`src/rtl/sl_link_ctrl_if.sv`:
```
// Bundle of FIFO, transmit, receive and status signals between the SL link
// controller (master) and its surrounding FIFOs/core (slave).
interface sl_link_ctrl_if #(
    parameter int CONFIG_W  = 16,
    parameter int STATUS_W  = 16,
    parameter int CHANNEL_W = 2
);
    logic                 fifo_read_empty;
    logic [33:0]          fifo_read_data;
    logic                 fifo_read_inc;
    logic                 fifo_write_full;
    logic [33:0]          fifo_write_data;
    logic                 fifo_write_inc;
    logic [CONFIG_W-1:0]  config_r;
    logic [CHANNEL_W-1:0] channel_r;
    logic [31:0]          tx_data;
    logic                 tx_valid;
    logic                 tx_ready;
    logic [31:0]          rx_data;
    logic                 rx_valid;
    logic                 rx_ack;
    logic [STATUS_W-1:0]  status_in;
    logic                 cmd_err;

    modport master (
        input  fifo_read_empty, fifo_read_data, fifo_write_full,
        input  tx_ready, rx_data, rx_valid, status_in,
        output fifo_read_inc, fifo_write_data, fifo_write_inc,
        output config_r, channel_r, tx_data, tx_valid, rx_ack, cmd_err
    );

    modport slave (
        output fifo_read_empty, fifo_read_data, fifo_write_full,
        output tx_ready, rx_data, rx_valid, status_in,
        input  fifo_read_inc, fifo_write_data, fifo_write_inc,
        input  config_r, channel_r, tx_data, tx_valid, rx_ack, cmd_err
    );
endinterface

```
`src/rtl/sl_link_ctrl.sv`:
```
// Core-side SL link controller: pops and decodes APB->core command words and
// arbitrates core requesters onto the core->APB FIFO write port.
module sl_link_ctrl #(
    parameter int CONFIG_W  = 16,
    parameter int STATUS_W  = 16,
    parameter int CHANNEL_W = 2
) (
    input  logic           clk,
    input  logic           rst_n,
    sl_link_ctrl_if.master bus
);
    localparam logic [1:0] MOD_CONFIG  = 2'd0;
    localparam logic [1:0] MOD_DATA    = 2'd1;
    localparam logic [1:0] MOD_STATUS  = 2'd2;
    localparam logic [1:0] MOD_CHANNEL = 2'd3;

    localparam logic [1:0] POP_IDLE    = 2'd0;
    localparam logic [1:0] POP_POP     = 2'd1;
    localparam logic [1:0] POP_SETTLE  = 2'd2;

    localparam logic [1:0] PSH_IDLE    = 2'd0;
    localparam logic [1:0] PSH_PUSH    = 2'd1;
    localparam logic [1:0] PSH_COOL    = 2'd2;

    logic [1:0]           r_pop_state;
    logic [33:0]          r_cmd;
    logic                 r_fifo_read_inc;
    logic [CONFIG_W-1:0]  r_config;
    logic [CHANNEL_W-1:0] r_channel;
    logic [31:0]          r_tx_data;
    logic                 r_tx_valid;
    logic                 r_cmd_err;
    logic                 r_cfg_echo_pend;
    logic                 r_ch_echo_pend;
    logic [1:0]           r_psh_state;
    logic                 r_fifo_write_inc;
    logic [33:0]          r_fifo_write_data;
    logic                 r_rx_ack;
    logic [STATUS_W-1:0]  r_last_status;

    logic        w_pop_start;
    logic [1:0]  w_cmd_mod;
    logic        w_in_pop;
    logic        w_req_st;
    logic        w_any_req;
    logic        w_push_go;
    logic        w_gnt_rx;
    logic        w_gnt_st;
    logic        w_gnt_cfg;
    logic        w_gnt_ch;
    logic [33:0] w_win_word;

    // A pending transmit word blocks every pop so command order is preserved.
    assign w_pop_start = (r_pop_state == POP_IDLE) && !bus.fifo_read_empty &&
                         (!r_tx_valid || bus.tx_ready);
    assign w_cmd_mod   = r_cmd[33:32];
    assign w_in_pop    = (r_pop_state == POP_POP);

    assign w_req_st  = (bus.status_in != r_last_status);
    assign w_any_req = bus.rx_valid || w_req_st || r_cfg_echo_pend || r_ch_echo_pend;
    // COOL also decides, so back-to-back pushes land two cycles apart.
    assign w_push_go = (r_psh_state != PSH_PUSH) && w_any_req && !bus.fifo_write_full;

    assign w_gnt_rx  = bus.rx_valid;
    assign w_gnt_st  = !bus.rx_valid && w_req_st;
    assign w_gnt_cfg = !bus.rx_valid && !w_req_st && r_cfg_echo_pend;
    assign w_gnt_ch  = !bus.rx_valid && !w_req_st && !r_cfg_echo_pend && r_ch_echo_pend;

    // Word presented by the highest-priority active requester.
    always_comb begin
        w_win_word = 34'b0;
        if (w_gnt_rx) begin
            w_win_word = {MOD_DATA, bus.rx_data};
        end else if (w_gnt_st) begin
            w_win_word = {MOD_STATUS, 32'(bus.status_in)};
        end else if (w_gnt_cfg) begin
            w_win_word = {MOD_CONFIG, 32'(r_config)};
        end else if (w_gnt_ch) begin
            w_win_word = {MOD_CHANNEL, 32'(r_channel)};
        end else begin
            w_win_word = 34'b0;
        end
    end

    // Pop FSM and command dispatch into the core registers.
    always_ff @(posedge clk or negedge rst_n) begin
        if (!rst_n) begin
            r_pop_state     <= POP_IDLE;
            r_cmd           <= 34'b0;
            r_fifo_read_inc <= 1'b0;
            r_config        <= '0;
            r_channel       <= '0;
            r_tx_data       <= 32'b0;
            r_tx_valid      <= 1'b0;
            r_cmd_err       <= 1'b0;
        end else begin
            r_fifo_read_inc <= 1'b0;
            r_cmd_err       <= 1'b0;
            if (r_tx_valid && bus.tx_ready) begin
                r_tx_valid <= 1'b0;
            end
            case (r_pop_state)
                POP_IDLE: begin
                    if (w_pop_start) begin
                        r_cmd           <= bus.fifo_read_data;
                        r_fifo_read_inc <= 1'b1;
                        r_pop_state     <= POP_POP;
                    end
                end
                POP_POP: begin
                    r_pop_state <= POP_SETTLE;
                    case (w_cmd_mod)
                        MOD_CONFIG:  r_config  <= r_cmd[CONFIG_W-1:0];
                        MOD_CHANNEL: r_channel <= r_cmd[CHANNEL_W-1:0];
                        MOD_DATA: begin
                            r_tx_data  <= r_cmd[31:0];
                            r_tx_valid <= 1'b1;
                        end
                        MOD_STATUS:  r_cmd_err <= 1'b1;
                        default:     r_cmd_err <= 1'b0;
                    endcase
                end
                POP_SETTLE: r_pop_state <= POP_IDLE;
                default:    r_pop_state <= POP_IDLE;
            endcase
        end
    end

    // Echo-pending flags; a new set beats a same-cycle clear so a fresh echo follows.
    always_ff @(posedge clk or negedge rst_n) begin
        if (!rst_n) begin
            r_cfg_echo_pend <= 1'b0;
            r_ch_echo_pend  <= 1'b0;
        end else begin
            if (w_in_pop && (w_cmd_mod == MOD_CONFIG)) begin
                r_cfg_echo_pend <= 1'b1;
            end else if (w_push_go && w_gnt_cfg) begin
                r_cfg_echo_pend <= 1'b0;
            end
            if (w_in_pop && (w_cmd_mod == MOD_CHANNEL)) begin
                r_ch_echo_pend <= 1'b1;
            end else if (w_push_go && w_gnt_ch) begin
                r_ch_echo_pend <= 1'b0;
            end
        end
    end

    // Push arbiter: payload and strobes are captured on entry to PUSH.
    always_ff @(posedge clk or negedge rst_n) begin
        if (!rst_n) begin
            r_psh_state       <= PSH_IDLE;
            r_fifo_write_inc  <= 1'b0;
            r_fifo_write_data <= 34'b0;
            r_rx_ack          <= 1'b0;
            r_last_status     <= '0;
        end else begin
            r_fifo_write_inc <= 1'b0;
            r_rx_ack         <= 1'b0;
            case (r_psh_state)
                PSH_IDLE, PSH_COOL: begin
                    if (w_push_go) begin
                        r_psh_state       <= PSH_PUSH;
                        r_fifo_write_inc  <= 1'b1;
                        r_fifo_write_data <= w_win_word;
                        r_rx_ack          <= w_gnt_rx;
                        if (w_gnt_st) begin
                            r_last_status <= bus.status_in;
                        end
                    end else begin
                        r_psh_state <= PSH_IDLE;
                    end
                end
                PSH_PUSH: r_psh_state <= PSH_COOL;
                default:  r_psh_state <= PSH_IDLE;
            endcase
        end
    end

    assign bus.fifo_read_inc   = r_fifo_read_inc;
    assign bus.fifo_write_inc  = r_fifo_write_inc;
    assign bus.fifo_write_data = r_fifo_write_data;
    assign bus.config_r        = r_config;
    assign bus.channel_r       = r_channel;
    assign bus.tx_data         = r_tx_data;
    assign bus.tx_valid        = r_tx_valid;
    assign bus.rx_ack          = r_rx_ack;
    assign bus.cmd_err         = r_cmd_err;
endmodule

```
`src/flat_wrapper.sv`:
```
// flat-port wrapper written by rule: the top's interface ports become plain ports
module sl_link_ctrl_flat 
#(
    parameter int CONFIG_W  = 16,
    parameter int STATUS_W  = 16,
    parameter int CHANNEL_W = 2
)
  (clk, rst_n, bus_fifo_read_empty, bus_fifo_read_data, bus_fifo_write_full, bus_tx_ready, bus_rx_data, bus_rx_valid, bus_status_in, bus_fifo_read_inc, bus_fifo_write_data, bus_fifo_write_inc, bus_config_r, bus_channel_r, bus_tx_data, bus_tx_valid, bus_rx_ack, bus_cmd_err);
  sl_link_ctrl_if #(.CONFIG_W(CONFIG_W), .STATUS_W(STATUS_W), .CHANNEL_W(CHANNEL_W)) bus_i ();
  input  logic clk;
  input  logic rst_n;
  input wire logic [$bits(bus_i.fifo_read_empty)-1:0] bus_fifo_read_empty;
  input wire logic [$bits(bus_i.fifo_read_data)-1:0] bus_fifo_read_data;
  input wire logic [$bits(bus_i.fifo_write_full)-1:0] bus_fifo_write_full;
  input wire logic [$bits(bus_i.tx_ready)-1:0] bus_tx_ready;
  input wire logic [$bits(bus_i.rx_data)-1:0] bus_rx_data;
  input wire logic [$bits(bus_i.rx_valid)-1:0] bus_rx_valid;
  input wire logic [$bits(bus_i.status_in)-1:0] bus_status_in;
  output wire logic [$bits(bus_i.fifo_read_inc)-1:0] bus_fifo_read_inc;
  output wire logic [$bits(bus_i.fifo_write_data)-1:0] bus_fifo_write_data;
  output wire logic [$bits(bus_i.fifo_write_inc)-1:0] bus_fifo_write_inc;
  output wire logic [$bits(bus_i.config_r)-1:0] bus_config_r;
  output wire logic [$bits(bus_i.channel_r)-1:0] bus_channel_r;
  output wire logic [$bits(bus_i.tx_data)-1:0] bus_tx_data;
  output wire logic [$bits(bus_i.tx_valid)-1:0] bus_tx_valid;
  output wire logic [$bits(bus_i.rx_ack)-1:0] bus_rx_ack;
  output wire logic [$bits(bus_i.cmd_err)-1:0] bus_cmd_err;
  assign bus_i.fifo_read_empty = bus_fifo_read_empty;
  assign bus_i.fifo_read_data = bus_fifo_read_data;
  assign bus_i.fifo_write_full = bus_fifo_write_full;
  assign bus_i.tx_ready = bus_tx_ready;
  assign bus_i.rx_data = bus_rx_data;
  assign bus_i.rx_valid = bus_rx_valid;
  assign bus_i.status_in = bus_status_in;
  assign bus_fifo_read_inc = bus_i.fifo_read_inc;
  assign bus_fifo_write_data = bus_i.fifo_write_data;
  assign bus_fifo_write_inc = bus_i.fifo_write_inc;
  assign bus_config_r = bus_i.config_r;
  assign bus_channel_r = bus_i.channel_r;
  assign bus_tx_data = bus_i.tx_data;
  assign bus_tx_valid = bus_i.tx_valid;
  assign bus_rx_ack = bus_i.rx_ack;
  assign bus_cmd_err = bus_i.cmd_err;
  sl_link_ctrl #(.CONFIG_W(CONFIG_W), .STATUS_W(STATUS_W), .CHANNEL_W(CHANNEL_W)) u_core (.clk(clk), .rst_n(rst_n), .bus(bus_i));
endmodule
```
`config.mk`:
```
export PLATFORM = asap7
export DESIGN_NAME = sl_link_ctrl_flat
export DESIGN_NICKNAME = d
export VERILOG_FILES = /design/src/rtl/sl_link_ctrl_if.sv /design/src/rtl/sl_link_ctrl.sv /design/src/flat_wrapper.sv
export SDC_FILE = /design/constraint.sdc
export NUM_CORES = 1
export LEC_CHECK = 0
export BUFFER_PORTS_ARGS = -buffer_cell BUFx2_ASAP7_75t_R
export CAP_MARGIN = 20
export CORE_ASPECT_RATIO = 2
export CORE_MARGIN = 1
export CORE_UTILIZATION = 35
export CORNER = TC
export CTS_CLUSTER_SIZE = 40
export DETAILED_ROUTE_END_ITERATION = 7
export PLACE_DENSITY = 0.67
export SLEW_MARGIN = 20
export SYNTH_ARGS = -nofsm -noshare
export SYNTH_HDL_FRONTEND = slang
export SYNTH_SLANG_ARGS = --single-unit
```
`constraint.sdc`:
```
# times in ps, capacitances in fF
create_clock -name clk -period 295 [get_ports clk]
set_clock_uncertainty 20 [all_clocks]
set_input_delay 59 -clock clk [delete_from_list [all_inputs] [get_ports clk]]
set_output_delay 59 -clock clk [all_outputs]
set_load 2 [all_outputs]
```
`asap7_excerpts/config.mk`:
```
# From asap7/config.mk (excerpt)
# The design's config.mk overrides what is set with ?=.
export DONT_USE_CELLS          = *x1p*_ASAP7* *xp*_ASAP7*
export DONT_USE_CELLS          += SDF* ICG*
export IO_PLACER_H             ?= M4
export IO_PLACER_V             ?= M5
export MIN_ROUTING_LAYER       ?= M2
export MIN_CLK_ROUTING_LAYER   ?= M4
export MAX_ROUTING_LAYER       ?= M7
```
`asap7_excerpts/tech.lef`:
```
# From asap7/lef/asap7_tech_1x_201209.lef (excerpt)
LAYER M1
  TYPE ROUTING ;
  DIRECTION VERTICAL ;
  PITCH 0.036 ;
  WIDTH 0.018 ;
END M1
LAYER M2
  TYPE ROUTING ;
  DIRECTION HORIZONTAL ;
  WIDTH 0.018 ;
  PITCH 0.045 0.036 ;
END M2
LAYER M3
  TYPE ROUTING ;
  DIRECTION VERTICAL ;
  PITCH 0.036 ;
  WIDTH 0.018 ;
END M3
LAYER M4
  TYPE ROUTING ;
  DIRECTION HORIZONTAL ;
  PITCH 0.048 ;
  WIDTH 0.024 ;
END M4
LAYER M5
  TYPE ROUTING ;
  DIRECTION VERTICAL ;
  PITCH 0.048 ;
  WIDTH 0.024 ;
END M5
LAYER M6
  TYPE ROUTING ;
  DIRECTION HORIZONTAL ;
  PITCH 0.064 ;
  WIDTH 0.032 ;
END M6
LAYER M7
  TYPE ROUTING ;
  DIRECTION VERTICAL ;
  PITCH 0.064 ;
  WIDTH 0.032 ;
  TYPE ROUTING ;
  DIRECTION VERTICAL ;
END M7
# From asap7/lef/asap7sc7p5t_28_R_1x_220121a.lef (excerpt)
SITE asap7sc7p5t
  CLASS CORE ;
  SIZE 0.054 BY 0.270 ;
END asap7sc7p5t
```
`asap7_excerpts/setRC.tcl`:
```
# From asap7/setRC.tcl (excerpt)
# Resistance in kohm and capacitance in fF, per um of wire. Final timing uses extracted values instead.
set_layer_rc -layer M2 -resistance 4.62311E-02 -capacitance 1.84542E-01
set_layer_rc -layer M3 -resistance 3.63251E-02 -capacitance 1.53955E-01
set_layer_rc -layer M4 -resistance 2.03083E-02 -capacitance 1.89434E-01
set_layer_rc -layer M5 -resistance 1.93005E-02 -capacitance 1.71593E-01
set_layer_rc -layer M6 -resistance 1.18619E-02 -capacitance 1.76146E-01
set_layer_rc -layer M7 -resistance 1.25311E-02 -capacitance 1.47030E-01
set_wire_rc -signal -resistance 3.23151E-02 -capacitance 1.73323E-01
set_wire_rc -clock -resistance 5.13971E-02 -capacitance 1.44549E-01
```
`asap7_excerpts/cells.lib`:
```
/* Excerpt of the cell library that the flow read, with its values unchanged. Cells: for some kinds
   of gate, the type with the most instances after synthesis of run 1. Some cells of the worst setup
   path after layout of run 1 are included. Delay tables are given for some arcs of that path. Of an
   arc's conditions, only those that set its delay on the path are kept. Further tables are
   examples, with their first few index points only. All files have the units and conditions of the
   first. Everything else is left out. */
/* asap7/lib/NLDM/asap7sc7p5t_AO_RVT_TT_nldm_211120.lib.gz */
library (asap7sc7p5t_AO_RVT_TT_nldm_211120) {
  delay_model : table_lookup;
  capacitive_load_unit (1,ff);
  leakage_power_unit : "1pW";
  time_unit : "1ps";
  voltage_unit : "1V";
  nom_temperature : 25;
  nom_voltage : 0.7;
  operating_conditions (PVT_0P7V_25C) {
    process : 1;
    temperature : 25;
    voltage : 0.7;
  }
  lu_table_template (delay_template_7x7_x1) {
    variable_1 : input_net_transition;
    variable_2 : total_output_net_capacitance;
  }
  cell (AOI22x1_ASAP7_75t_R) {
    area : 0.1458;
    pin (Y) {
      direction : output;
      function : "(!A1 * !B1) + (!A1 * !B2) + (!A2 * !B1) + (!A2 * !B2)";
      timing () {
        related_pin : "B2";
        timing_sense : negative_unate;
        timing_type : combinational;
        when : "(!A1 * A2 * B1)";
        cell_rise (delay_template_7x7_x1) {
          index_1 ("5, 10, 20, 40, 80, 160, 320");
          index_2 ("0.72, 1.44, 2.88, 5.76, 11.52, 23.04, 46.08");
          values ( \
            "12.093, 14.985, 20.6589, 31.8668, 54.1662, 98.6811, 187.648", \
            "13.3971, 16.3207, 22.0386, 33.2867, 55.6096, 100.148, 189.128", \
            "15.877, 18.8783, 24.6317, 35.9448, 58.3262, 102.937, 191.939", \
            "19.5424, 23.0954, 29.6523, 41.1379, 63.525, 108.169, 197.243", \
            "24.7335, 29.2888, 37.1477, 50.695, 74.3134, 118.861, 208.161", \
            "31.8711, 37.8315, 48.0576, 65.0085, 92.8201, 140.552, 229.658", \
            "41.9652, 49.9257, 63.3174, 85.2802, 120.18, 177.503, 273.141" \
          );
        }
      }
    }
    pin (A1) {
      direction : input;
      capacitance : 1.07125;
      rise_capacitance : 1.07125;
      fall_capacitance : 1.05369;
    }
    pin (A2) {
      direction : input;
      capacitance : 1.20547;
      rise_capacitance : 1.20541;
      fall_capacitance : 1.20547;
    }
    pin (B1) {
      direction : input;
      capacitance : 0.977455;
      rise_capacitance : 0.977455;
      fall_capacitance : 0.976512;
    }
    pin (B2) {
      direction : input;
      capacitance : 1.12135;
      rise_capacitance : 1.10734;
      fall_capacitance : 1.12135;
    }
  }
}
/* asap7/lib/NLDM/asap7sc7p5t_INVBUF_RVT_TT_nldm_220122.lib.gz */
library (asap7sc7p5t_INVBUF_RVT_TT_nldm_211120) {
  lu_table_template (delay_template_7x7_x1) {
    variable_1 : input_net_transition;
    variable_2 : total_output_net_capacitance;
  }
  cell (BUFx6f_ASAP7_75t_R) {
    area : 0.1458;
    pin (Y) {
      direction : output;
      function : "A";
      timing () {
        related_pin : "A";
        timing_sense : positive_unate;
        timing_type : combinational;
        cell_fall (delay_template_7x7_x1) {
          index_1 ("5, 10, 20, 40, 80, 160, 320");
          index_2 ("2.88, 5.76, 11.52, 23.04, 46.08, 92.16, 184.32");
          values ( \
            "15.8558, 18.1043, 21.8641, 28.5753, 41.4033, 66.7055, 117.228", \
            "17.6858, 19.9362, 23.7036, 30.4251, 43.2495, 68.5685, 119.083", \
            "21.2604, 23.4789, 27.2467, 33.9522, 46.7578, 72.028, 122.543", \
            "27.2737, 29.6023, 33.501, 40.2615, 53.0502, 78.4474, 128.971", \
            "35.5785, 38.1133, 42.1747, 49.1103, 61.9839, 87.2891, 137.748", \
            "46.8189, 49.6562, 54.0969, 61.3466, 74.2953, 99.6163, 150.213", \
            "62.2754, 65.5446, 70.569, 78.3292, 91.6669, 116.761, 167" \
          );
        }
      }
    }
    pin (A) {
      direction : input;
      capacitance : 1.20287;
      rise_capacitance : 1.20169;
      fall_capacitance : 1.20287;
    }
  }
  cell (INVx1_ASAP7_75t_R) {
    area : 0.04374;
    leakage_power () {
      value : 51.1588;
    }
    pin (Y) {
      direction : output;
      function : "!A";
    }
    pin (A) {
      direction : input;
      capacitance : 0.619928;
      rise_capacitance : 0.619928;
      fall_capacitance : 0.619647;
    }
  }
}
/* asap7/lib/NLDM/asap7sc7p5t_OA_RVT_TT_nldm_211120.lib.gz */
library (asap7sc7p5t_OA_RVT_TT_nldm_211120) {
  cell (OA21x2_ASAP7_75t_R) {
    area : 0.10206;
    leakage_power () {
      value : 177.822;
    }
    pin (Y) {
      direction : output;
      function : "(A1 * B) + (A2 * B)";
    }
    pin (A1) {
      direction : input;
      capacitance : 0.554684;
      rise_capacitance : 0.547145;
      fall_capacitance : 0.554684;
    }
    pin (A2) {
      direction : input;
      capacitance : 0.584891;
      rise_capacitance : 0.583924;
      fall_capacitance : 0.584891;
    }
    pin (B) {
      direction : input;
      capacitance : 0.572654;
      rise_capacitance : 0.572654;
      fall_capacitance : 0.565111;
    }
  }
}
/* asap7/lib/NLDM/asap7sc7p5t_SEQ_RVT_TT_nldm_220123.lib */
library (asap7sc7p5t_SEQ_RVT_TT_nldm_220123) {
  power_lut_template (passive_power_template_7x1) {
    variable_1 : input_transition_time;
  }
  cell (DFFASRHQNx1_ASAP7_75t_R) {
    area : 0.37908;
    leakage_power () {
      value : 288.555;
    }
    pin (QN) {
      direction : output;
      function : "IQN";
    }
    pin (CLK) {
      direction : input;
      capacitance : 0.462899;
      rise_capacitance : 0.462899;
      fall_capacitance : 0.461096;
      internal_power () {
        when : "(!D * !RESETN * !SETN * !QN)";
        rise_power (passive_power_template_7x1) {
          index_1 ("5, 10");
          values ( \
            "0.267014, 0.264108" \
          );
        }
      }
    }
    pin (D) {
      direction : input;
      capacitance : 0.561679;
      rise_capacitance : 0.561679;
      fall_capacitance : 0.558755;
    }
    pin (RESETN) {
      direction : input;
      capacitance : 0.73979;
      rise_capacitance : 0.73979;
      fall_capacitance : 0.737324;
    }
    pin (SETN) {
      direction : input;
      capacitance : 1.07945;
      rise_capacitance : 1.07724;
      fall_capacitance : 1.07945;
    }
    ff (IQN,IQNN) {
      clear : "!SETN";
      clocked_on : "CLK";
      next_state : "!D";
      preset : "!RESETN";
    }
  }
}
/* asap7/lib/NLDM/asap7sc7p5t_SIMPLE_RVT_TT_nldm_211120.lib.gz */
library (asap7sc7p5t_SIMPLE_RVT_TT_nldm_211120) {
  lu_table_template (delay_template_7x7_x1) {
    variable_1 : input_net_transition;
    variable_2 : total_output_net_capacitance;
  }
  cell (NAND2x1_ASAP7_75t_R) {
    area : 0.08748;
    leakage_power () {
      value : 91.2355;
    }
    pin (Y) {
      direction : output;
      function : "(!A) + (!B)";
    }
    pin (A) {
      direction : input;
      capacitance : 0.990183;
      rise_capacitance : 0.990183;
      fall_capacitance : 0.953971;
    }
    pin (B) {
      direction : input;
      capacitance : 0.990331;
      rise_capacitance : 0.988843;
      fall_capacitance : 0.990331;
    }
  }
  cell (OR4x1_ASAP7_75t_R) {
    area : 0.10206;
    pin (Y) {
      direction : output;
      function : "(A) + (B) + (C) + (D)";
      timing () {
        related_pin : "B";
        timing_sense : positive_unate;
        timing_type : combinational;
        cell_fall (delay_template_7x7_x1) {
          index_1 ("5, 10, 20, 40, 80, 160, 320");
          index_2 ("0.72, 1.44, 2.88, 5.76, 11.52, 23.04, 46.08");
          values ( \
            "34.338, 38.4063, 45.0185, 56.0514, 75.7499, 113.464, 188.187", \
            "35.3552, 39.434, 46.0291, 57.0658, 76.7878, 114.492, 189.221", \
            "37.5363, 41.6042, 48.1986, 59.2439, 78.9521, 116.69, 191.4", \
            "42.1769, 46.2311, 52.866, 63.899, 83.5631, 121.275, 196.013", \
            "49.3899, 53.6617, 60.4896, 71.8317, 91.7006, 129.451, 204.191", \
            "60.6361, 65.0833, 72.185, 83.6649, 103.801, 142.077, 216.887", \
            "78.3083, 83.2131, 90.7215, 102.581, 122.955, 161.18, 236.412" \
          );
        }
      }
    }
    pin (A) {
      direction : input;
      capacitance : 0.596175;
      rise_capacitance : 0.596175;
      fall_capacitance : 0.592498;
    }
    pin (B) {
      direction : input;
      capacitance : 0.551855;
      rise_capacitance : 0.541074;
      fall_capacitance : 0.551855;
    }
    pin (C) {
      direction : input;
      capacitance : 0.547777;
      rise_capacitance : 0.537029;
      fall_capacitance : 0.547777;
    }
    pin (D) {
      direction : input;
      capacitance : 0.567232;
      rise_capacitance : 0.554792;
      fall_capacitance : 0.567232;
    }
  }
}
```
The excerpt's cells in the synthesized netlist of run 1
{"cell": "DFFASRHQNx1", "count": 144, "total_area_um2": 54.588}
{"cell": "INVx1", "count": 100, "total_area_um2": 4.374}
{"cell": "OA21x2", "count": 82, "total_area_um2": 8.369}
{"cell": "NAND2x1", "count": 72, "total_area_um2": 6.299}
{"cell": "AOI22x1", "count": 28, "total_area_um2": 4.082}
{"cell": "OR4x1", "count": 8, "total_area_um2": 0.816}
{"cell": "types not in the excerpt (24)", "count": 200, "total_area_um2": 19.333}
{"cell": "total", "count": 634, "total_area_um2": 97.861}

Cell delays on the worst setup path of the routed design of run 1
With extracted wires. A load is pins plus wire; the timer also models wire resistance, so a delay can differ from the table's value at that load.
{"block": "layout_launch", "path_kind": "register to register", "launch_clock_arrival_ps": 81.1}
{"cell": "DFFASRHQNx1", "arc": "CLK->QN", "edge_in_out": "rise->fall", "input_wire_delay_ps": 0.0, "in_slew_ps": 12.7, "fanout": 2, "load_cap_fF": 2.56, "cell_delay_ps": 67.7}
{"cell": "XNOR2x1", "arc": "A->Y", "edge_in_out": "fall->fall", "input_wire_delay_ps": 0.3, "in_slew_ps": 36.5, "fanout": 1, "load_cap_fF": 0.73, "cell_delay_ps": 27.1}
{"cell": "OR4x1", "arc": "B->Y", "edge_in_out": "fall->fall", "input_wire_delay_ps": 0.1, "in_slew_ps": 13.2, "fanout": 2, "load_cap_fF": 2.71, "cell_delay_ps": 45.7}
{"cell": "OR2x2", "arc": "A->Y", "edge_in_out": "fall->fall", "input_wire_delay_ps": 0.6, "in_slew_ps": 28.5, "fanout": 2, "load_cap_fF": 1.51, "cell_delay_ps": 29.4}
{"cell": "OR4x2", "arc": "C->Y", "edge_in_out": "fall->fall", "input_wire_delay_ps": 0.1, "in_slew_ps": 11.6, "fanout": 2, "load_cap_fF": 2.48, "cell_delay_ps": 49.5}
{"cell": "BUFx6f", "arc": "A->Y", "edge_in_out": "fall->fall", "input_wire_delay_ps": 0.1, "in_slew_ps": 21.2, "fanout": 11, "load_cap_fF": 8.04, "cell_delay_ps": 24.2}
{"cell": "OA21x2", "arc": "A2->Y", "edge_in_out": "fall->fall", "input_wire_delay_ps": 2.6, "in_slew_ps": 17.4, "fanout": 1, "load_cap_fF": 1.14, "cell_delay_ps": 26.7}
{"cell": "AOI22x1", "arc": "B2->Y", "edge_in_out": "fall->rise", "input_wire_delay_ps": 0.0, "in_slew_ps": 10.4, "fanout": 1, "load_cap_fF": 0.62, "cell_delay_ps": 13.1}
{"block": "layout_capture", "t_arrival_ps": 368.2, "required_ps": 329.2, "slack_ps": -39.0}

==> flow_summary.toml, run 1 <==
[worst_setup_path]
crit_path_end_kind = "flip-flop"
reg2reg_depth = 7
crit_fanout = 11
cp.arrival_ps = 368
start_kind = "flip-flop"
path_class = "flip-flop to flip-flop"
worst-endpoint-required_ps = 329

[clock_tree]
cts_buffers = 17
cts_num_sinks = 144
root_buffer = "BUFx8"
clockBufferDepth = 2
h-tree-depth = 4
insertion_delay_ps = 81
cts_tree = "built"
clkTransAtPathRegs_ps = 13

[timing]
rsz0062_at_grt = "true"
report.final.slew_viol_count = 0
worst_slew_pin_slew_ps = 91.6
hold_viol = 0
setup_ws_ps = -39.0
holdWs_ps = 3.71
finalCritPeriodShare = 1.13
period_minus_slack_ps = 334
max_freq_mhz = 2990
finalSetupViolCount = 52
slew-limit-headroom = 0.714

[die]
start_util = 0.354
rows = 87
die_area_um2 = 355
ioPinCount = 177
coreArea_um2 = 277
die_h_um = 25.6
die_x_um = 13.8

[power]
p_per_area_nw_per_um2 = 18500
leakage_nw = 105
ir_worst_vdd_mv = 4.83

[place]
portBuffers = 176
place_ws_ps = -47.4
routabilityCongestion = 0.559
dpl.hpwl_um = 1750

[layout]
drive_gt1_frac = 0.449
final_core_util = 0.523
layout_common_cells = "302 x BUFx2, 144 x DFFASRHQNx1, 144 x TIEHIx1"
n_antenna_cell = 0
fillers = 1432
layout_commonest_cell = "BUFx2"
area_growth_pct = 47.8
finalNetCount = 1220

[worst_hold_path]
hold_path_class = "input pin to flip-flop"
whs_path_depth = 4

[routing]
drc = 0
avgRoutedWirePerCell_um = 1.83
wl_um = 2420
drt_iter0_markers = 112
first_pass_iters = 4
via_count = 7561
via_per_inst = 5.73
ant_nets = 0

[logic_synthesis]
ys_warn_count = 1
syn_avg_cell_area_um2 = 0.154
syn_inst = 634
ys_seq_elements = 144
ys_types = 30
syn_area_um2 = 97.9
ys_seq_area_frac = 0.558

[global_route]
grt_pass1_wl_um = 3750
grt_max_degree = 36
grt-ovfl-total = 0
grtUsageTotal = 0.0858
grt_pass1_vias = 7333

[outcome]
outcome = "complete, but fails checks"
violations = "negative setup slack"

[job]
maxCapViolCount = 0
## critical path, stage by stage, from the launching register on
cell         delay [ps]
DFFASRHQNx1          68
XNOR2x1              27
OR4x1                46
OR2x2                29
OR4x2                50
BUFx6f               24
OA21x2               27
AOI22x1              13
## worst paths after layout
check / start / endpoint / slack (ps)
worst max-delay path: u_core.r_last_status[10]$_DFFE_PN0P_ / u_core.bus.fifo_write_data[10]$_DFFE_PN0P_ / -39
worst min-delay path: bus_rx_data[14] / u_core.bus.fifo_write_data[14]$_DFFE_PN0P_ / 4
worst max register to register: u_core.r_last_status[10]$_DFFE_PN0P_ / u_core.bus.fifo_write_data[10]$_DFFE_PN0P_ / -39
worst min register to register: u_core.bus.fifo_write_data[8]$_DFFE_PN0P_ / u_core.bus.fifo_write_data[8]$_DFFE_PN0P_ / 37
max in group asynchronous: rst_n / u_core.r_last_status[6]$_DFFE_PN0P_ / 202
min in group asynchronous: rst_n / u_core.bus.tx_data[16]$_DFFE_PN0P_ / 8
## final cells by class
cell class	count	area (µm²)	share of cell area
Timing Repair Buffer	370	30.1	0.208
Clock buffer	24	6.68	0.0462
Inverter	101	4.45	0.0307
Tie cell	144	6.30	0.0435
Tap cell	174	5.07	0.0351
Multi-Input combinational cell	354	36.3	0.251
Clock inverter	8	1.15	0.00796
Sequential cell	144	54.6	0.377
## stage by stage
step	cells	TNS [ps]	cell area, µm²	power, mW
CTS	1317	-1470	145	2.69
detailed placement	1149	-1448	126	1.89
floorplan	777	-374	104	1.60
finish	1319	-1437	145	2.67
global route	1319	-1744	145	2.76
global placement	1149	-1445	126	1.88
## state kept, by name, indices dropped and copies added (netlist names), 2 cells and up
signal	cells
u_core.bus.config_r	16
u_core.r_psh_state	2
u_core.bus.fifo_write_data	34
u_core.r_pop_state	2
u_core.r_cmd	34
u_core.bus.channel_r	2
u_core.bus.tx_data	32
u_core.r_last_status	16
## cell usage after synthesis
| cell type | n | share of area |
|---|---|---|
| OR5x1 | 1 | 0.0012 |
| TIEHIx1 | 1 | 0.00045 |
| BUFx4f | 1 | 0.0012 |
| NAND2x1 | 72 | 0.064 |
| OR2x2 | 3 | 0.0027 |
| AO21x1 | 51 | 0.046 |
| AND5x1 | 2 | 0.0024 |
| OA21x2 | 82 | 0.086 |
| AND2x2 | 18 | 0.016 |
| AND3x1 | 21 | 0.019 |
| DFFASRHQNx1 | 144 | 0.56 |
| OR4x2 | 1 | 0.0012 |
| OAI21x1 | 2 | 0.0024 |
| XNOR2x1 | 16 | 0.029 |
| OA31x2 | 2 | 0.0045 |
| AO22x1 | 2 | 0.0027 |
| AOI22x1 | 28 | 0.042 |
| INVx3 | 1 | 0.00074 |
| AO31x2 | 1 | 0.0024 |
| BUFx2 | 32 | 0.024 |
| BUFx3 | 1 | 0.00089 |
| OR4x1 | 8 | 0.0083 |
| AND4x1 | 2 | 0.0021 |
| AOI21x1 | 1 | 0.0012 |
| INVx1 | 100 | 0.045 |
| NOR2x1 | 37 | 0.033 |
| AO32x1 | 1 | 0.0012 |
| AO211x2 | 1 | 0.0024 |
| OR3x1 | 1 | 0.00089 |
| OA211x2 | 1 | 0.0012 |
## routing by layer
layer  vias to the layer above  routed length [µm]  global-route usage  part of all wire
M6                           0                   0                   0                 0
M2                        4169                 843               0.170              0.35
M4                         102                 206              0.0297             0.085
M5                           0                 101              0.0335             0.042
M3                         425                1270               0.185              0.52
M1                        2865                   -                   -                 -
M7                           -                   0                   0                 0
## report_power, final
group          switching, mW  internal [mW]
logic                  0.437          0.469
clock network          0.271          0.489
registers              0.151          0.853
## repair_timing
action	4_1_cts	5_1_grt
cloned	4	0
setup buffers	7	0
gates resized for setup	19	1
hold endpoints to repair	96	2
hold buffers	125	2
setup endpoints to repair	52	53
pin swaps	20	5
## kinds of logic after synthesis
| logic type | share of synthesized area |
|---|---|
| and+or+nand+nor | 0.151 |
| buffers and inverters | 0.0714 |
| other | 0.000447 |
| DFF | 0.558 |
| xor gates and xnor gates | 0.0286 |
| AOI/OAI and AO/OA | 0.191 |
Note: power is estimated with default switching activity, not from simulation.
==> run 2, diff against run 1 <==
Settings changed: PLACE_DENSITY 0.67 to 0.65.
Clock period 295 ps to 317 ps, I/O delays scaled along.
==> run 2 against run 1 <==
- the run still ends with negative setup slack unresolved
- first-iteration DRC count increased by 46%
- sequential power fell by 6%
- worst setup slack gained 25 ps
- cell count down 1.7%
- largest power group unchanged
==> flow_summary.toml, run 2 (synthesis results as in run 1) <==
[clock_tree]
h-tree-depth = 4
clockBufferDepth = 2
clkTransAtPathRegs_ps = 13
root_buffer = "BUFx8"
insertion_delay_ps = 81
cts_buffers = 17
cts_tree = "built"
cts_num_sinks = 144

[worst_setup_path]
rr_startpoint = "u_core.r_last_status[3]$_DFFE_PN0P_"
path_class = "flip-flop to flip-flop"
crit_chain = "XNOR2x1, OR4x1, BUFx3, NOR2x2, AO31x2, BUFx6f, INVx5, OAI21x1, OA31x2"
reg2reg_depth = 9
reg2reg_slack_ps = -14
crit_path_end_kind = "flip-flop"
reg2reg_to = "u_core.bus.fifo_write_data[1]$_DFFE_PN0P_"
start_kind = "flip-flop"
cpMaxStageDelayCell = "DFFASRHQNx1"
cp.arrival_ps = 367
max_stage_delay_ps = 68
crit_fanout = 9
worst-path-buf-inv = 3
crit_family = "compound AO/OA/AOI/OAI gates"
worst-endpoint-required_ps = 353

[layout]
final_cells = 1296
layout_commonest_cell = "BUFx2"
area_growth_pct = 45.0
n_antenna_cell = 0
drive_gt1_frac = 0.438
finalNetCount = 1197
final_core_util = 0.513
stdcell_area_um2 = 142
layout_common_cells = "287 x BUFx2, 144 x DFFASRHQNx1, 144 x TIEHIx1"
fillers = 1399

[global_route]
grt-ovfl-total = 0
grt_pass1_wl_um = 3660
grtUsageTotal = 0.0825
grt_pass1_vias = 7031
grt_max_degree = 70

[place]
dpl.hpwl_um = 1700
dp.cells = 1142
routabilityCongestion = 0.560
placed_cell_area_um2 = 125
place_ws_ps = -28.3
portBuffers = 176

[die]
start_util = 0.354
rows = 87
ioPinCount = 177
die_x_um = 13.8
die_area_um2 = 355
coreArea_um2 = 277
die_h_um = 25.6

[worst_hold_path]
hold_path_class = "input pin to flip-flop"
min_to = "u_core.r_cmd[23]$_DFFE_PN0P_"
worstHoldStart = "bus_fifo_read_data[23]"
whs_path_depth = 3

[timing]
rsz0062_at_grt = "true"
finalSetupViolCount = 28
worst_slew_pin_slew_ps = 130
slew-limit-headroom = 0.593
setup_ws_ps = -13.7
period_minus_slack_ps = 331
finalCritPeriodShare = 1.04
fin_setup_tns_ps = -191
holdWs_ps = 3.32
report.final.slew_viol_count = 0
hold_viol = 0
max_freq_mhz = 3020

[outcome]
outcome = "complete, but fails checks"
violations = "negative setup slack"

[routing]
wl_um = 2380
m2Wirelength_um = 859
via_per_inst = 5.65
m4_length_um = 194
via_count = 7318
avgRoutedWirePerCell_um = 1.83
drt_iter0_markers = 164
dr_wl_m3_um = 1230
drc = 0
first_pass_iters = 4
ant_nets = 0

[power]
p_per_area_nw_per_um2 = 17200
ir_worst_vdd_mv = 4.56
power_mw = 2.44
leakage_nw = 101

[job]
maxCapViolCount = 0
## run 2: changes by cell type in the layout (fill, tap and decap cells not counted), sizes merged
cell	before	now
BUF	394	368
CKINVDC	2	0
INV	107	112
## run 2: what timing repair did
| action | CTS | global route |
|---|---|---|
| gates cloned | 1 | 3 |
| setup endpoints to repair | 47 | 51 |
| pin swaps | 5 | 13 |
| setup buffers | 1 | 6 |
| gates resized for setup | 8 | 16 |
| hold buffers | 101 | 10 |
| endpoints found under the hold margin | 104 | 10 |
## run 2: worst min-delay path, cell delays in order
cell and delay (ps):
BUFx2 15, BUFx2 17, AO21x1 19
## run 2: how the worst max path moves through the flow
stage / from / end / slack [ps] / cells past startpoint
5_1_grt: u_core.r_last_status[3]$_DFFE_PN0P_ / u_core.bus.fifo_write_data[0]$_DFFE_PN0P_ / -22 / 9
2_1_floorplan: u_core.r_last_status[6]$_DFFE_PN0P_ / u_core.bus.fifo_write_data[10]$_DFFE_PN0P_ / -9 / 7
4_1_cts: u_core.r_last_status[4]$_DFFE_PN0P_ / u_core.bus.fifo_write_data[10]$_DFFE_PN0P_ / -14 / 7
3_5_place_dp: bus_status_in[6] / u_core.bus.fifo_write_data[12]$_DFFE_PN0P_ / -28 / 8
3_3_place_gp: bus_status_in[6] / u_core.bus.fifo_write_data[14]$_DFFE_PN0P_ / -27 / 8
6_report: u_core.r_last_status[3]$_DFFE_PN0P_ / u_core.bus.fifo_write_data[1]$_DFFE_PN0P_ / -14 / 9
## run 2: area by class of cell
type / count / area, µm² / area share
clock buffers: 22 / 6.11 / 0.0430
clock inverters: 10 / 0.933 / 0.00658
inverters: 101 / 4.48 / 0.0315
multi-input cells: 354 / 36.4 / 0.256
flip-flops and latches: 144 / 54.6 / 0.385
well taps: 174 / 5.07 / 0.0358
tie cells: 144 / 6.30 / 0.0444
repair buffers: 346 / 28.0 / 0.197
repair inverters: 1 / 0.0875 / 0.000616
## run 2: metal layers
metal | GRT usage | share of wire | up-vias
M3 | 0.175 | 0.52 | 421
M1 | - | - | 2821
M6 | 0 | 0 | 0
M4 | 0.0291 | 0.082 | 92
M2 | 0.169 | 0.36 | 3984
M5 | 0.0294 | 0.039 | 0
M7 | 0 | 0 | -
## run 2: power breakdown
group	leakage, nW	total (mW)	switching (mW)	internal, mW
clock	10.6	0.670	0.251	0.419
combinational	65.0	0.831	0.402	0.429
sequential	25.6	0.937	0.144	0.794
==> run 3, diff against run 2 <==
Settings changed: CORE_MARGIN 1 to not set, CORE_UTILIZATION 35 to 45, PLACE_DENSITY 0.65 to 0.78.
==> run 3 against run 2 <==
- the run still ends with negative setup slack unresolved
- total power is 6.5% lower
- via count up 4.4%
- largest cell class unchanged
- worst setup slack improved by 0.16 ps
- sequential power about the same
==> flow_summary.toml, run 3 (synthesis results as in run 1) <==
[outcome]
outcome = "complete, but fails checks"
violations = "negative setup slack"

[worst_setup_path]
cp.depth = 7
crit_fanout = 27
cpMaxStageDelayCell = "DFFASRHQNx1"
reg2reg_depth = 7
path_class = "flip-flop to flip-flop"
rr_startpoint = "u_core.r_last_status[5]$_DFFE_PN0P_"
crit_family = "flip-flops"
max_stage_delay_ps = 68
cp.arrival_ps = 375
start_kind = "flip-flop"
worst-endpoint-required_ps = 361
reg2reg_slack_ps = -14
reg2reg_to = "u_core.bus.fifo_write_data[31]$_DFFE_PN0P_"
crit_path_end_kind = "flip-flop"
crit_chain = "XNOR2x1, OR4x1, BUFx3, NOR2x2, AO31x2, BUFx10, AO21x1"
worst-path-buf-inv = 2

[timing]
rsz0062_at_grt = "true"
worst_slew_pin_slew_ps = 136
max_freq_mhz = 3030
slew-limit-headroom = 0.577
period_minus_slack_ps = 331
report.final.slew_viol_count = 0
setup_ws_ps = -13.5
finalSetupViolCount = 45
holdWs_ps = 2.70
finalCritPeriodShare = 1.04
hold_viol = 0

[clock_tree]
clockBufferDepth = 2
insertion_delay_ps = 84
cts_tree = "built"
cts_num_sinks = 144
root_buffer = "BUFx4"
cts_buffers = 17
h-tree-depth = 4
clkTransAtPathRegs_ps = 16

[routing]
m4_length_um = 238
wl_um = 2340
avgRoutedWirePerCell_um = 1.79
via_count = 7643
ant_nets = 0
drt_iter0_markers = 180
drc = 0
via_per_inst = 5.86
dr.max_layer_used = "M5"
first_pass_iters = 3
dr_wl_m3_um = 1270
m2Wirelength_um = 742

[place]
placed_cell_area_um2 = 125
portBuffers = 176
dpl.hpwl_um = 1620
routabilityCongestion = 0.537

[die]
die_h_um = 22.9
start_util = 0.460
die_x_um = 12.4
die_area_um2 = 284
coreArea_um2 = 213
ioPinCount = 177
rows = 76

[global_route]
grt-ovfl-total = 0
grt_pass1_vias = 7508
grt_max_degree = 44
grtUsageTotal = 0.102
grt_pass1_wl_um = 3680

[worst_hold_path]
hold_path_class = "input pin to asynchronous set/reset pin"

[layout]
area_growth_pct = 43.9
n_antenna_cell = 0
stdcell_area_um2 = 141
layout_commonest_cell = "BUFx2"
layout_common_cells = "315 x BUFx2, 144 x DFFASRHQNx1, 144 x TIEHIx1"
drive_gt1_frac = 0.453
fillers = 990
finalNetCount = 1228

[power]
leakage_nw = 98.1
ir_worst_vdd_mv = 5.83
p_per_area_nw_per_um2 = 16200

[job]
maxCapViolCount = 0
[run 3: cell count changes in the layout (fill, tap and decap cells not counted), sizes merged]
cell  change
BUF      +33
OR4       +1
INV       -4
[run 3: worst max-delay path by stage]
| stage | from | to |
|---|---|---|
| finish | u_core.r_last_status[5]$_DFFE_PN0P_ | u_core.bus.fifo_write_data[31]$_DFFE_PN0P_ |
| global route | u_core.r_last_status[10]$_DFFE_PN0P_ | u_core.bus.fifo_write_data[8]$_DFFE_PN0P_ |
| CTS | u_core.r_last_status[3]$_DFFE_PN0P_ | u_core.bus.fifo_write_data[0]$_DFFE_PN0P_ |
| detailed placement | bus_status_in[7] | u_core.bus.fifo_write_data[7]$_DFFE_PN0P_ |
| global placement | bus_status_in[6] | u_core.bus.fifo_write_data[5]$_DFFE_PN0P_ |
| floorplan | u_core.r_last_status[6]$_DFFE_PN0P_ | u_core.bus.fifo_write_data[10]$_DFFE_PN0P_ |
[run 3: through the flow]
step | power, mW | instances | setup slack [ps] | utilization | setup TNS [ps]
floorplan | 1.49 | 777 | -9.17 | - | -81.5
global placement | 1.74 | 1126 | -35.6 | 0.585 | -1019
detailed placement | 1.75 | 1126 | -37.6 | 0.585 | -1060
CTS | 2.28 | 1288 | -6.90 | 0.656 | -131
global route | 2.36 | 1304 | -15.9 | 0.662 | -582
finish | 2.28 | 1304 | -13.5 | 0.662 | -359
[run 3: power by group]
part | switching [mW] | total [mW] | internal (mW)
combinational | 0.408 | 0.844 | 0.436
sequential | 0.146 | 0.938 | 0.792
clock | 0.210 | 0.497 | 0.287
total | 0.764 | 2.28 | 1.52
[run 3: layer usage]
layer	GRT usage	vias up
M1	-	2882
M2	0.200	4170
M3	0.224	496
M4	0.0397	95
M5	0.0304	0
M6	0	0
M7	0	-
[run 3: layout make-up]
| class | instances | area (µm²) | share of cell area |
|---|---|---|---|
| flip-flops and latches | 144 | 54.6 | 0.388 |
| multi-input cells | 355 | 36.5 | 0.259 |
| repair buffers | 377 | 29.6 | 0.210 |
| tie cells | 144 | 6.30 | 0.0447 |
| inverters | 101 | 4.46 | 0.0317 |
| well taps | 152 | 4.43 | 0.0315 |
| clock buffers | 24 | 4.34 | 0.0309 |
| clock inverters | 7 | 0.612 | 0.00435 |
[run 3: what timing repair did]
action	4_1_cts	5_1_grt
setup buffers	3	4
hold endpoints to repair	101	11
endpoints found under the setup margin	50	49
hold buffers	126	11
resized for setup	12	3
gates cloned	2	1
pin swaps	15	3
[run 3: worst reg2reg max path, stage delays in order, from the launching register on]
cell,delay [ps]
DFFASRHQNx1,68
XNOR2x1,30
OR4x1,44
BUFx3,24
NOR2x2,18
AO31x2,33
BUFx10,31
AO21x1,42
